**src/rtl/sync_fifo_pkg.sv**
```systemverilog
// Shared defaults and helpers for the single-clock byte FIFO.
// The optional sticky error flags are enabled with SYNC_FIFO_ERR_FLAGS_EN.
package sync_fifo_pkg;

    localparam int DEFAULT_DATA_WIDTH = 8;
    localparam int DEFAULT_ADDR_WIDTH = 4;

    function automatic int fifo_depth(input int addr_width);
        return 32'sd1 << addr_width;
    endfunction

endpackage

```
**src/rtl/sync_fifo_mem.sv**
```systemverilog
// FIFO storage: one synchronous write port and one registered read port that
// holds its value when no read is accepted. Contents survive reset.
module sync_fifo_mem
    import sync_fifo_pkg::*;
#(
    parameter int DATA_WIDTH = DEFAULT_DATA_WIDTH,
    parameter int ADDR_WIDTH = DEFAULT_ADDR_WIDTH
) (
    input  logic                  clock,
    input  logic                  resetn,
    input  logic                  wr_en,
    input  logic [ADDR_WIDTH-1:0] wr_addr,
    input  logic [DATA_WIDTH-1:0] wr_data,
    input  logic                  rd_en,
    input  logic [ADDR_WIDTH-1:0] rd_addr,
    output logic [DATA_WIDTH-1:0] rd_data
);

    localparam int DEPTH = fifo_depth(ADDR_WIDTH);

    logic [DATA_WIDTH-1:0] mem_q [DEPTH];
    logic [DATA_WIDTH-1:0] rd_data_q;
    logic [DATA_WIDTH-1:0] rd_data_d;

    // Next read-port value: load the addressed word on a pop, otherwise hold
    always_comb begin
        rd_data_d = rd_data_q;
        if (rd_en) begin
            rd_data_d = mem_q[rd_addr];
        end else begin
            rd_data_d = rd_data_q;
        end
    end

    // Storage array; writes are suppressed while reset is asserted
    always_ff @(posedge clock) begin
        if (resetn && wr_en) begin
            mem_q[wr_addr] <= wr_data;
        end
    end

    // Registered read data, cleared by reset
    always_ff @(posedge clock) begin
        if (!resetn) begin
            rd_data_q <= {DATA_WIDTH{1'b0}};
        end else begin
            rd_data_q <= rd_data_d;
        end
    end

    assign rd_data = rd_data_q;

endmodule

```
**src/rtl/sync_fifo.sv**
```systemverilog
// Single-clock byte FIFO with registered output, occupancy count and flags.
// Define SYNC_FIFO_ERR_FLAGS_EN to build sticky overflow/underflow flags.
module sync_fifo
    import sync_fifo_pkg::*;
#(
    parameter int DATA_WIDTH = DEFAULT_DATA_WIDTH,
    parameter int ADDR_WIDTH = DEFAULT_ADDR_WIDTH
) (
    input  logic                  clock,
    input  logic                  resetn,
    input  logic                  write_enable,
    input  logic [DATA_WIDTH-1:0] data_in,
    input  logic                  read_enable,
    output logic [DATA_WIDTH-1:0] data_out,
    output logic                  full,
    output logic                  empty,
    output logic [ADDR_WIDTH:0]   count,
    output logic                  overflow,
    output logic                  underflow
);

    localparam int DEPTH = fifo_depth(ADDR_WIDTH);
    localparam int CNT_W = ADDR_WIDTH + 1;

    logic [ADDR_WIDTH-1:0] wptr_q, wptr_d;
    logic [ADDR_WIDTH-1:0] rptr_q, rptr_d;
    logic [CNT_W-1:0]      count_q, count_d;
    logic                  rd_accept;
    logic                  wr_accept;

    assign full  = (count_q == CNT_W'(DEPTH));
    assign empty = (count_q == CNT_W'(0));
    assign count = count_q;

    // A pop frees a slot this cycle, so a push into a full FIFO is legal alongside it
    assign rd_accept = read_enable && !empty;
    assign wr_accept = write_enable && (!full || rd_accept);

    // Pointer and occupancy next-state
    always_comb begin
        wptr_d  = wptr_q;
        rptr_d  = rptr_q;
        count_d = count_q;
        if (wr_accept) begin
            wptr_d = wptr_q + ADDR_WIDTH'(1);
        end else begin
            wptr_d = wptr_q;
        end
        if (rd_accept) begin
            rptr_d = rptr_q + ADDR_WIDTH'(1);
        end else begin
            rptr_d = rptr_q;
        end
        case ({wr_accept, rd_accept})
            2'b10:   count_d = count_q + CNT_W'(1);
            2'b01:   count_d = count_q - CNT_W'(1);
            default: count_d = count_q;
        endcase
    end

    // Pointer and occupancy registers
    always_ff @(posedge clock) begin
        if (!resetn) begin
            wptr_q  <= {ADDR_WIDTH{1'b0}};
            rptr_q  <= {ADDR_WIDTH{1'b0}};
            count_q <= {CNT_W{1'b0}};
        end else begin
            wptr_q  <= wptr_d;
            rptr_q  <= rptr_d;
            count_q <= count_d;
        end
    end

    sync_fifo_mem #(
        .DATA_WIDTH (DATA_WIDTH),
        .ADDR_WIDTH (ADDR_WIDTH)
    ) u_mem (
        .clock   (clock),
        .resetn  (resetn),
        .wr_en   (wr_accept),
        .wr_addr (wptr_q),
        .wr_data (data_in),
        .rd_en   (rd_accept),
        .rd_addr (rptr_q),
        .rd_data (data_out)
    );

`ifdef SYNC_FIFO_ERR_FLAGS_EN
    logic overflow_q, overflow_d;
    logic underflow_q, underflow_d;

    // Sticky error flags: set on a dropped push or a pop of an empty FIFO
    always_comb begin
        overflow_d  = overflow_q | (write_enable & full & ~read_enable);
        underflow_d = underflow_q | (read_enable & empty);
    end

    // Error flag registers, cleared only by reset
    always_ff @(posedge clock) begin
        if (!resetn) begin
            overflow_q  <= 1'b0;
            underflow_q <= 1'b0;
        end else begin
            overflow_q  <= overflow_d;
            underflow_q <= underflow_d;
        end
    end

    assign overflow  = overflow_q;
    assign underflow = underflow_q;
`else
    assign overflow  = 1'b0;
    assign underflow = 1'b0;
`endif

endmodule

```
**config.mk**
```make
export PLATFORM = asap7
export DESIGN_NAME = sync_fifo
export DESIGN_NICKNAME = d
export VERILOG_FILES = /design/src/rtl/sync_fifo_pkg.sv /design/src/rtl/sync_fifo_mem.sv /design/src/rtl/sync_fifo.sv
export SDC_FILE = /design/constraint.sdc
export NUM_CORES = 1
export LEC_CHECK = 0
export BUFFER_PORTS_ARGS = -buffer_cell BUFx3_ASAP7_75t_R
export CORE_MARGIN = 2.5
export CORE_UTILIZATION = 35
export CORNER = WC
export DETAILED_ROUTE_END_ITERATION = 7
export HOLD_SLACK_MARGIN = 2.0
export PLACE_DENSITY_LB_ADDON = 0.25
export SLEW_MARGIN = 25
export SYNTH_ARGS = -nofsm -noshare
export SYNTH_HDL_FRONTEND = slang
export SYNTH_SLANG_ARGS = --single-unit
```
**constraint.sdc**
```tcl
# times in ps, capacitances in fF
create_clock -name clock -period 940 [get_ports clock]
set_input_delay 282 -clock clock [delete_from_list [all_inputs] [get_ports clock]]
set_output_delay 282 -clock clock [all_outputs]
set_load 1 [all_outputs]
```
==> results.md, run 1 <==
- Setup violations, final: 0
- # IOs: 29
- Grt M3 use: 8.97%
- Die area: 500 sq um
- Max Freq: 1500 MHz
- Fin crit period: 665 ps
- Switching pwr: 0.151 mW
- Total Routing Usage GR: 4.92%
- Largest net degree at the start of global routing: 53
- Xor and xnor area share after synthesis: 1.07%
- Gpl congestion: 0.515
- Skew final: 7.81 ps
- Synthesized instance count: 823
- Crit path depth: 3
- Mapped Avg Cell Area: 0.128 sq um
- Adder-cell area share of the yosys netlist: 0.387%
- HPWL after DPL: 1.40 mm
- Drt first pass iters: 4
- GRT Residual Overflow: 0
- Setup bufs post-CTS: 0
- Crit path largest cell delay: 109 ps
- DR vias: 6691
- Max_cap viols: 0
- Crit share post-route: 70.7%
- Die extent in x: 22.4 um
- Max VDD drop: 1.67 mV
- Leading cell type in the layout, fill and taps excluded: NAND2x1
- Antenna Nets Post-Route: 0
- Slowest stage cell, crit path: DFFHQNx1
- H-tree depth: 4
- Worst-Margin Slew: 215 ps
- Seq/Total Area, Yosys: 41.2%
- GRT M2 Usage: 12.3%
- Pwr Total: 0.533 mW
- Clk network pwr share: 29.7%
- Diode count: 0
- Lkg Pwr: 1480 nW
- # rows: 63
- Final net count: 839
- Area grow syn2layout: 8.45%
- GR peak layer: M2
- Slew HR: 32.7%
- Filler Cells Inserted: 1429
- CTS Hold Bufs: 0
- Post-route setup TNS: 0 ps
- Startpoint class of the critical path: flip-flop
- Sw frac: 28.3%
- Count of input and output buffers: 26
- Post-synthesis compound-gate area fraction: 24.2%
- Initial Util: 35.9%
- Syn Std Cell Area: 105 sq um
- Comb pwr share: 29.1%
- DIE HEIGHT: 22.4 um
- Num CTS Buffers: 17
- Clock latency on the worst-skew pair: 127 ps
- Vias/cell: 6.94
- Synth Register Bits: 149
- # DRC: 0
- Fraction of layout cells with a size suffix above 1: 39.1%
- Routed len/inst: 2.10 um
- First-pass GRT wire length: 3.15 mm
- Final Hold Viols: 0
- Post-synthesis simple-gate area fraction: 21.8%
- Int Pwr: 0.381 mW
- GR Layer Usage M4: 1.34%
- Commonest cells after routing, fill and taps aside: NAND2x1 (191), DFFHQNx1 (147), OA21x2 (116), INVx1 (88), OA211x2 (72)
- Clock sinks: 149
- Data arrival, critical path: 383 ps
- Distinct cell type count after synthesis: 32
- R2r worst-path depth: 11
- CTS tree: built
- Seq pwr share: 41.3%
- Area of the multi-input gates: 50.0 sq um
- Fin. max-slew vios: 0
- Maximum fanout along the worst path: 6
- Worst-path clk slew: 24 ps
- Max Root-Sink Buffers: 2
- Largest family of logic cells by synthesized area: compound AO/OA/AOI/OAI gates
- Critical path required time: 658 ps
- Hold path depth: 2
- Worst path buffer plus inverter count: 1
- Unrepaired setup endpoints after global routing: false
- Setup ws final: 275 ps
- Hold/Removal Path Class: reg2reg
- WS Path Type: reg2out
- PD cells: 4660 nW/um^2
- Vias in the first global route: 5773
- Core Area: 294 sq um
- Clk root buf: BUFx4
- CTS resizes: 0
- Final wirelength: 2.03 mm
- Status: complete, no violations
- DRT iter0 DRCs: 119
- Register area: 43.5 sq um
- Crit path cell chain: AND4x1 -> AND2x2 -> BUFx3
- Place WS: 192 ps
- YS warnings: 1
- Worst setup EP type: output pin
- Cell family with most CP delay: simple AND/OR/NAND/NOR gates
==> flip-flops by register name, indices dropped and copies added, names as in the netlist <==
signal	flops
wptr_q	4
u_mem.rd_data	8
count	5
u_mem.mem_q	128
rptr_q	4
==> power groups by stage <==
stage / clock [mW] / sequential [mW] / combinational, mW
finish: 0.158 / 0.220 / 0.155
global route: 0.165 / 0.222 / 0.164
CTS: 0.160 / 0.223 / 0.152
detailed placement: 0 / 0.228 / 0.151
global placement: 0 / 0.228 / 0.150
floorplan: 0 / 0.219 / 0.145
==> metrics by stage <==
step | instances | instance area, sq um | hold slack (ps) | utilization (%)
after detailed placement | 920 | 106 | 96.9 | 36.2
after floorplan | 824 | 105 | 95.0 | -
final | 964 | 114 | 97.0 | 38.9
after CTS | 952 | 113 | 97.8 | 38.4
after global routing | 964 | 114 | 99.6 | 38.9
after global placement | 899 | 104 | 97.3 | 35.4
==> kinds of logic after synthesis <==
| kind of cell | count (synthesis) |
|---|---|
| simple gates | 257 |
| compound gates | 234 |
| buf+inv | 173 |
| flops | 149 |
| xor+xnor | 7 |
| fa+ha+maj | 2 |
| other cells | 1 |
==> layer usage <==
layer	routed length, um	vias up
M6	0	0
M1	-	2712
M7	0	-
M4	89	31
M2	974	3730
M5	48	0
M3	914	218
==> worst min-delay path, cell delays in order (launching register included) <==
cell	delay [ps]
DFFHQNx1	79
NAND2x1	16
OA21x2	23
==> worst paths after layout <==
check                      end  slack, ps              start
max                       full        275           count[3]
min          u_mem.mem_q[7][6]         97  u_mem.mem_q[7][6]
max reg2reg           count[3]        373           count[3]
min reg2reg  u_mem.mem_q[7][6]         97  u_mem.mem_q[7][6]
==> cell usage after synthesis <==
library cell  number  area [sq um]
AND5x1             1         0.117
INVx1             88          3.85
NAND3x1            1         0.160
AND4x1             3         0.306
TIELOx1            1        0.0437
AND3x1             5         0.437
OA211x2           72          8.40
AO32x1             1         0.117
OR3x2              1         0.102
OA33x2            16          2.33
OR3x1             18          1.57
NAND2x1          191          16.7
OAI21x1            2         0.233
BUFx12f            2         0.525
OA21x2           116          11.8
BUFx6f            12          1.75
FAx1               2         0.408
INVx2              3         0.175
AND3x2             1         0.102
AND2x2             8         0.700
OA22x2             1         0.146
BUFx2             29          2.11
AO21x1            25          2.19
AO31x2             1         0.233
XNOR2x2            7          1.12
BUFx4f             4         0.467
AND5x2             1         0.292
DFFHQNx1         149          43.4
BUFx3             35          3.06
OR4x1              6         0.612
NOR2x1            18          1.57
OR2x2              3         0.262
==> final cells by class <==
class | instances | share of cell area [%]
flip-flops and latches | 149 | 38.0
well taps | 126 | 3.21
multi-input cells | 500 | 43.7
clock buffers | 23 | 4.52
inverters | 91 | 3.52
clock inverters | 9 | 1.12
repair buffers | 64 | 5.79
tie cells | 2 | 0.0765
Power figures use the tool's default switching activity.
==> inputs of run 2 (changes only) <==
clock period = 595 ps   (was 940 ps; I/O delays follow)
==> run 2 against run 1 <==
Against the previous run:
- power is 62% higher
- die area unchanged
- clock skew increased by 0.93 ps
- clock power increased by 68%
- largest cell class unchanged
==> results.md, run 2 (synthesis gave the netlist of run 1 again) <==
- Max Root-Sink Buffers: 2 (unchanged)
- CTS resizes: 0 (unchanged)
- Drt first pass iters: 4 (unchanged)
- Post-route setup TNS: 0 ps (unchanged)
- H-tree depth: 4 (unchanged)
- Critical path required time: 417 ps (-242 ps)
- HPWL after DPL: 1.39 mm (-0.85%)
- Worst-Margin Slew: 167 ps (-48.3 ps)
- Die area: 500 sq um (unchanged)
- # rows: 63 (unchanged)
- Reg with most FFs: u_mem.mem_q
- Data arrival, critical path: 389 ps (+6 ps)
- Fin area: 114 sq um (-0.55%)
- Vias in the first global route: 5886 (+2.0%)
- Die extent in x: 22.4 um (unchanged)
- Setup bufs post-CTS: 0 (unchanged)
- Worst setup EP type: output pin
- Antenna Nets Post-Route: 0 (unchanged)
- Worst-path clk slew: 25 ps (about the same)
- CTS tree: built
- Slew HR: 47.8% (+15 points)
- Final Hold Viols: 0 (unchanged)
- Core Area: 294 sq um (unchanged)
- Clock sinks: 149 (unchanged)
- Largest net degree at the start of global routing: 54 (+1.9%)
- DR vias: 6730 (+0.58%)
- Lkg Pwr: 1450 nW (-2.1%)
- Status: complete, no violations
- Max_cap viols: 0 (unchanged)
- Count of input and output buffers: 26 (unchanged)
- WS Path Type: reg2out
- Area grow syn2layout: 7.86%
- Layout Cells excl Fill: 959 (-0.52%)
- Fin crit period: 567 ps
- Max VDD drop: 2.92 mV (+75%)
- Vias/cell: 7.02 (+1.1%)
- Unrepaired setup endpoints after global routing: false
- Setup violations, final: 0 (unchanged)
- # IOs: 29 (unchanged)
- Skew final: 8.73 ps (+0.930 ps)
- GRT Residual Overflow: 0 (unchanged)
- Num CTS Buffers: 17 (unchanged)
- # DRC: 0 (unchanged)
- PD cells: 7580 nW/um^2 (+63%)
- Placed Area: 107 sq um (about the same)
- DIE HEIGHT: 22.4 um (unchanged)
- Startpoint class of the critical path: flip-flop
- Initial Util: 35.9% (unchanged)
- Clock latency on the worst-skew pair: 126 ps (about the same)
- Diode count: 0 (unchanged)
- Max reg flops: 128 (unchanged)
- WHS: 86.4 ps (-10.6 ps)
- Leading cell type in the layout, fill and taps excluded: NAND2x1
- Fraction of layout cells with a size suffix above 1: 38.9% (-0.25 points)
- Maximum fanout along the worst path: 5 (-1)
- Total Routing Usage GR: 4.90% (-0.018 points)
- Filler Cells Inserted: 1419 (-0.70%)
- Max Freq: 1760 MHz
- Pwr Total: 0.862 mW (+62%)
- Cell count after placement: 927 (+0.76%)
- Final net count: 834 (-0.60%)
- Routed len/inst: 2.10 um (+0.12%)
- CTS Hold Bufs: 0 (unchanged)
- First-pass GRT wire length: 3.16 mm (+0.41%)
- Clk root buf: BUFx4
- Gpl congestion: 0.523 (+1.5%)
- Final wirelength: 2.02 mm (-0.39%)
- DRT iter0 DRCs: 161 (+35%)
- Hold/Removal Path Class: in2reg
- Commonest cells after routing, fill and taps aside: NAND2x1 (191), DFFHQNx1 (147), OA21x2 (116), INVx1 (88), OA211x2 (72)
- Crit share post-route: 95.3%
- Fin. max-slew vios: 0 (unchanged)
-- run 2: cell count changes in the layout (fill, tap and decap cells not counted), moves of 2 or more --
cell / before / now
INVx6: 1 / 4
BUFx3: 35 / 42
BUFx4f: 15 / 2
BUFx6f: 8 / 4
INVx3: 3 / 0
BUFx2: 5 / 11
CKINVDCx6p67: 0 / 2
-- run 2: layout make-up --
type                       count  area, sq um  share of cell area [%]
tap                          126         3.67                    3.23
tie                            2       0.0875                  0.0770
timing repair buffer          59         5.29                    4.66
clock buffer                  23         5.44                    4.78
clock inverter                 9         1.69                    1.49
sequential                   149         43.5                    38.3
multi-input combinational    500         50.0                    44.0
inverter                      91         4.02                    3.54
-- run 2: metrics by stage --
step	worst slack [ps]	utilization, %
5_1_grt	10.0	38.7
3_5_place_dp	15.0	36.2
3_3_place_gp	20.4	36.2
6_report	27.9	38.7
4_1_cts	12.1	38.7
2_1_floorplan	0.223	-
-- run 2: critical path, stage by stage (launching register included) --
cell      delay, ps
DFFHQNx1         86
BUFx2            47
AND4x2           69
AND2x2           37
BUFx3            24
-- run 2: worst paths after layout --
kind | from | to | slack [ps] | cells after the start
setup / recovery | count[3] | full | 28 | 4
setup reg to reg | count[1] | count[3] | 64 | 11
hold / removal | resetn | rptr_q[0] | 86 | 2
hold reg to reg | u_mem.mem_q[11][0] | u_mem.mem_q[11][0] | 97 | 2
-- run 2: report_power, final --
group	leakage, nW	total (mW)	internal [mW]	switching (mW)
combinational	827	0.255	0.143	0.112
clock	134	0.266	0.162	0.103
sequential	484	0.341	0.310	0.0308
-- run 2: metal layers --
| layer | part of all wire (%) | routed length [um] | vias to the layer above | GRT usage [%] |
|---|---|---|---|---|
| M4 | 4.7 | 95 | 32 | 1.31 |
| M1 | - | - | 2702 | - |
| M2 | 47 | 948 | 3773 | 12.1 |
| M5 | 1.9 | 39 | 0 | 1.38 |
| M7 | 0 | 0 | - | 0 |
| M3 | 46 | 934 | 223 | 9.08 |
| M6 | 0 | 0 | 0 | 0 |
==> inputs of run 3 (changes only) <==
--- a/config.mk
+++ b/config.mk
@@ -8,5 +8,5 @@
 export BUFFER_PORTS_ARGS = -buffer_cell BUFx3_ASAP7_75t_R
 export CORE_MARGIN = 2.5
-export CORE_UTILIZATION = 35
+export CORE_UTILIZATION = 56
 export CORNER = WC
 export DETAILED_ROUTE_END_ITERATION = 7
==> constraint.sdc (replaced) <==
# times in ps, capacitances in fF
create_clock -name clock -period 595 [get_ports clock]
set_input_delay 119 -clock clock [delete_from_list [all_inputs] [get_ports clock]]
set_output_delay 119 -clock clock [all_outputs]
set_load 1 [all_outputs]
==> run 3 against run 2 <==
Against the previous run:
- global-route usage up 1.9 points
- register-to-register slack worse by 25 ps
- sequential power up 1%
- power down 0.24%
- die area down 30%
- final cell count down 2.5%
- wire length down 3.7%
- largest cell class unchanged
==> results.md, run 3 (synthesis gave the netlist of run 1 again) <==
- Leading cell type in the layout, fill and taps excluded: NAND2x1
- Clk root buf: BUFx4
- Crit share post-route: 93.4% (-1.9 points)
- Reg with most FFs: u_mem.mem_q
- Max_cap viols: 0 (unchanged)
- Min-Delay Startpoint: resetn
- WS Path Type: reg2reg
- Status: complete, no violations
- Post-route setup TNS: 0 ps (unchanged)
- H-tree depth: 4 (unchanged)
- GRT Residual Overflow: 0 (unchanged)
- Skew final: 9.54 ps (+0.809 ps)
- HPWL after DPL: 1.32 mm (-4.7%)
- Final Hold Viols: 0 (unchanged)
- Unrepaired setup endpoints after global routing: false
- Largest net degree at the start of global routing: 29 (-46%)
- DIE HEIGHT: 18.7 um (-16%)
- Crit path largest cell delay: 97 ps (+11 ps)
- Area grow syn2layout: 6.92%
- Placed Area: 104 sq um (-2.2%)
- Uppermost routed layer: M5
- Drt first pass iters: 3 (-1)
- Routed M2 length: 782 um (-18%)
- DRT iter0 DRCs: 176 (+9.3%)
- Core Area: 184 sq um (-37%)
- Maximum fanout along the worst path: 5 (unchanged)
- # DRC: 0 (unchanged)
- Setup violations, final: 0 (unchanged)
- Filler Cells Inserted: 913 (-36%)
- First-pass GRT wire length: 3.04 mm (-4.0%)
- Total Routing Usage GR: 6.75% (+1.9 points)
- Fin. max-slew vios: 0 (unchanged)
- Setup bufs post-CTS: 0 (unchanged)
- WL M3: 937 um (+0.32%)
- Cell family with most CP delay: simple AND/OR/NAND/NOR gates
- Pwr Total: 0.860 mW (-0.24%)
- Clock latency on the worst-skew pair: 128 ps (+2 ps)
- Reg2reg start: count[1]
- R2r worst-path depth: 11 (unchanged)
- Antenna Nets Post-Route: 0 (unchanged)
- Critical path required time: 705 ps (+288 ps)
- Max VDD drop: 2.18 mV (-25%)
- Clock sinks: 149 (unchanged)
- Hold path depth: 2 (unchanged)
- Num CTS Buffers: 17 (unchanged)
- CTS Hold Bufs: 0 (unchanged)
- Data arrival, critical path: 665 ps (+277 ps)
- Worst setup EP type: flip-flop
- Final net count: 836 (+0.24%)
- Hold/Removal Path Class: in2reg
- Routed len/inst: 2.08 um (-1.2%)
- Fraction of layout cells with a size suffix above 1: 38.9% (about the same)
- CTS tree: built
- DR vias: 6913 (+2.7%)
- Vias in the first global route: 6127 (+4.1%)
- Startpoint class of the critical path: flip-flop
- Commonest cells after routing, fill and taps aside: NAND2x1 (191), DFFHQNx1 (147), OA21x2 (116), INVx1 (88), OA211x2 (72)
- Count of input and output buffers: 26 (unchanged)
- Vias/cell: 7.39 (+5.4%)
- Initial Util: 57.1% (+21 points)
- # IOs: 29 (unchanged)
- Die extent in x: 18.7 um (-16%)
- DR WL M4: 187 um (+97%)
- Crit path cell chain: AND5x2 -> OR3x2 -> INVx2 -> FAx1 -> INVx1 -> FAx1 -> INVx1 -> OA21x2 -> AO32x1 -> XNOR2x2 -> AND2x2
- Fin crit period: 556 ps (-11.5 ps)
- Diode count: 0 (unchanged)
- Slew HR: 26.7% (-21 points)
- Lkg Pwr: 1460 nW (+0.92%)
- # rows: 50 (-21%)
- Die area: 350 sq um (-30%)
- Max Root-Sink Buffers: 2 (unchanged)
- Gpl congestion: 0.569 (+8.8%)
- Max Freq: 1800 MHz (+2.1%)
- CTS resizes: 0 (unchanged)
- Max reg flops: 128 (unchanged)
- Fin area: 113 sq um (-0.87%)
- Worst path buffer plus inverter count: 3 (+1)
- PD cells: 7630 nW/um^2 (+0.64%)
- Slowest stage cell, crit path: DFFHQNx1
- Worst-Margin Slew: 234 ps (+67.3 ps)
- Crit path depth: 11 (+7)
- Worst-path clk slew: 25 ps (about the same)
- Final wirelength: 1.94 mm (-3.7%)
- CP startpoint: count[1]
==> run 3: cell count changes in the layout (fill, tap and decap cells not counted), moves of 2 or more <==
cell,previous run,this run
BUFx4f,2,9
INVx3,0,5
BUFx3,42,38
INVx6,4,0
BUFx10,17,20
CKINVDCx6p67,2,0
==> run 3: stage by stage <==
stage,worst slack [ps],utilization (%),hold WS [ps],std cells
after detailed placement,35.5,56.5,96.9,883
after global routing,21.3,61.1,37.2,935
after global placement,53.0,56.3,97.4,881
after floorplan,48.2,-,95.0,824
after CTS,39.0,60.0,41.9,915
final,39.4,61.1,44.3,935
==> run 3: metal layers <==
metal | up-vias | track usage, %
M5 | 0 | 1.66
M1 | 2706 | -
M2 | 3819 | 16.0
M3 | 351 | 13.1
M6 | 0 | 0
M7 | - | 0
M4 | 37 | 2.11
==> run 3: worst reg2reg max path, stage delays in order (launching register included) <==
cell	delay, ps
DFFHQNx1	97
AND5x2	77
OR3x2	45
INVx2	24
FAx1	48
INVx1	34
FAx1	44
INVx1	22
OA21x2	29
AO32x1	48
XNOR2x2	44
AND2x2	28
==> run 3: worst paths after layout <==
check / slack, ps / to
max: 39 / count[3]
min: 44 / wptr_q[1]
max reg2reg: 39 / count[3]
min reg2reg: 98 / u_mem.mem_q[7][2]
==> run 3: where the power goes <==
group / internal, mW / switching [mW] / total (mW)
registers: 0.310 / 0.0342 / 0.345
logic: 0.140 / 0.109 / 0.251
clock network: 0.172 / 0.0925 / 0.265
total: 0.623 / 0.236 / 0.860
==> run 3: layout make-up <==
class	count	area, sq um	share of cell area [%]
multi-input cells	500	50.0	44.3
flip-flops and latches	149	43.5	38.6
clock buffers	26	6.01	5.33
repair buffers	61	5.73	5.08
inverters	91	4.02	3.57
well taps	100	2.92	2.59
clock inverters	6	0.467	0.414
tie cells	2	0.0875	0.0776
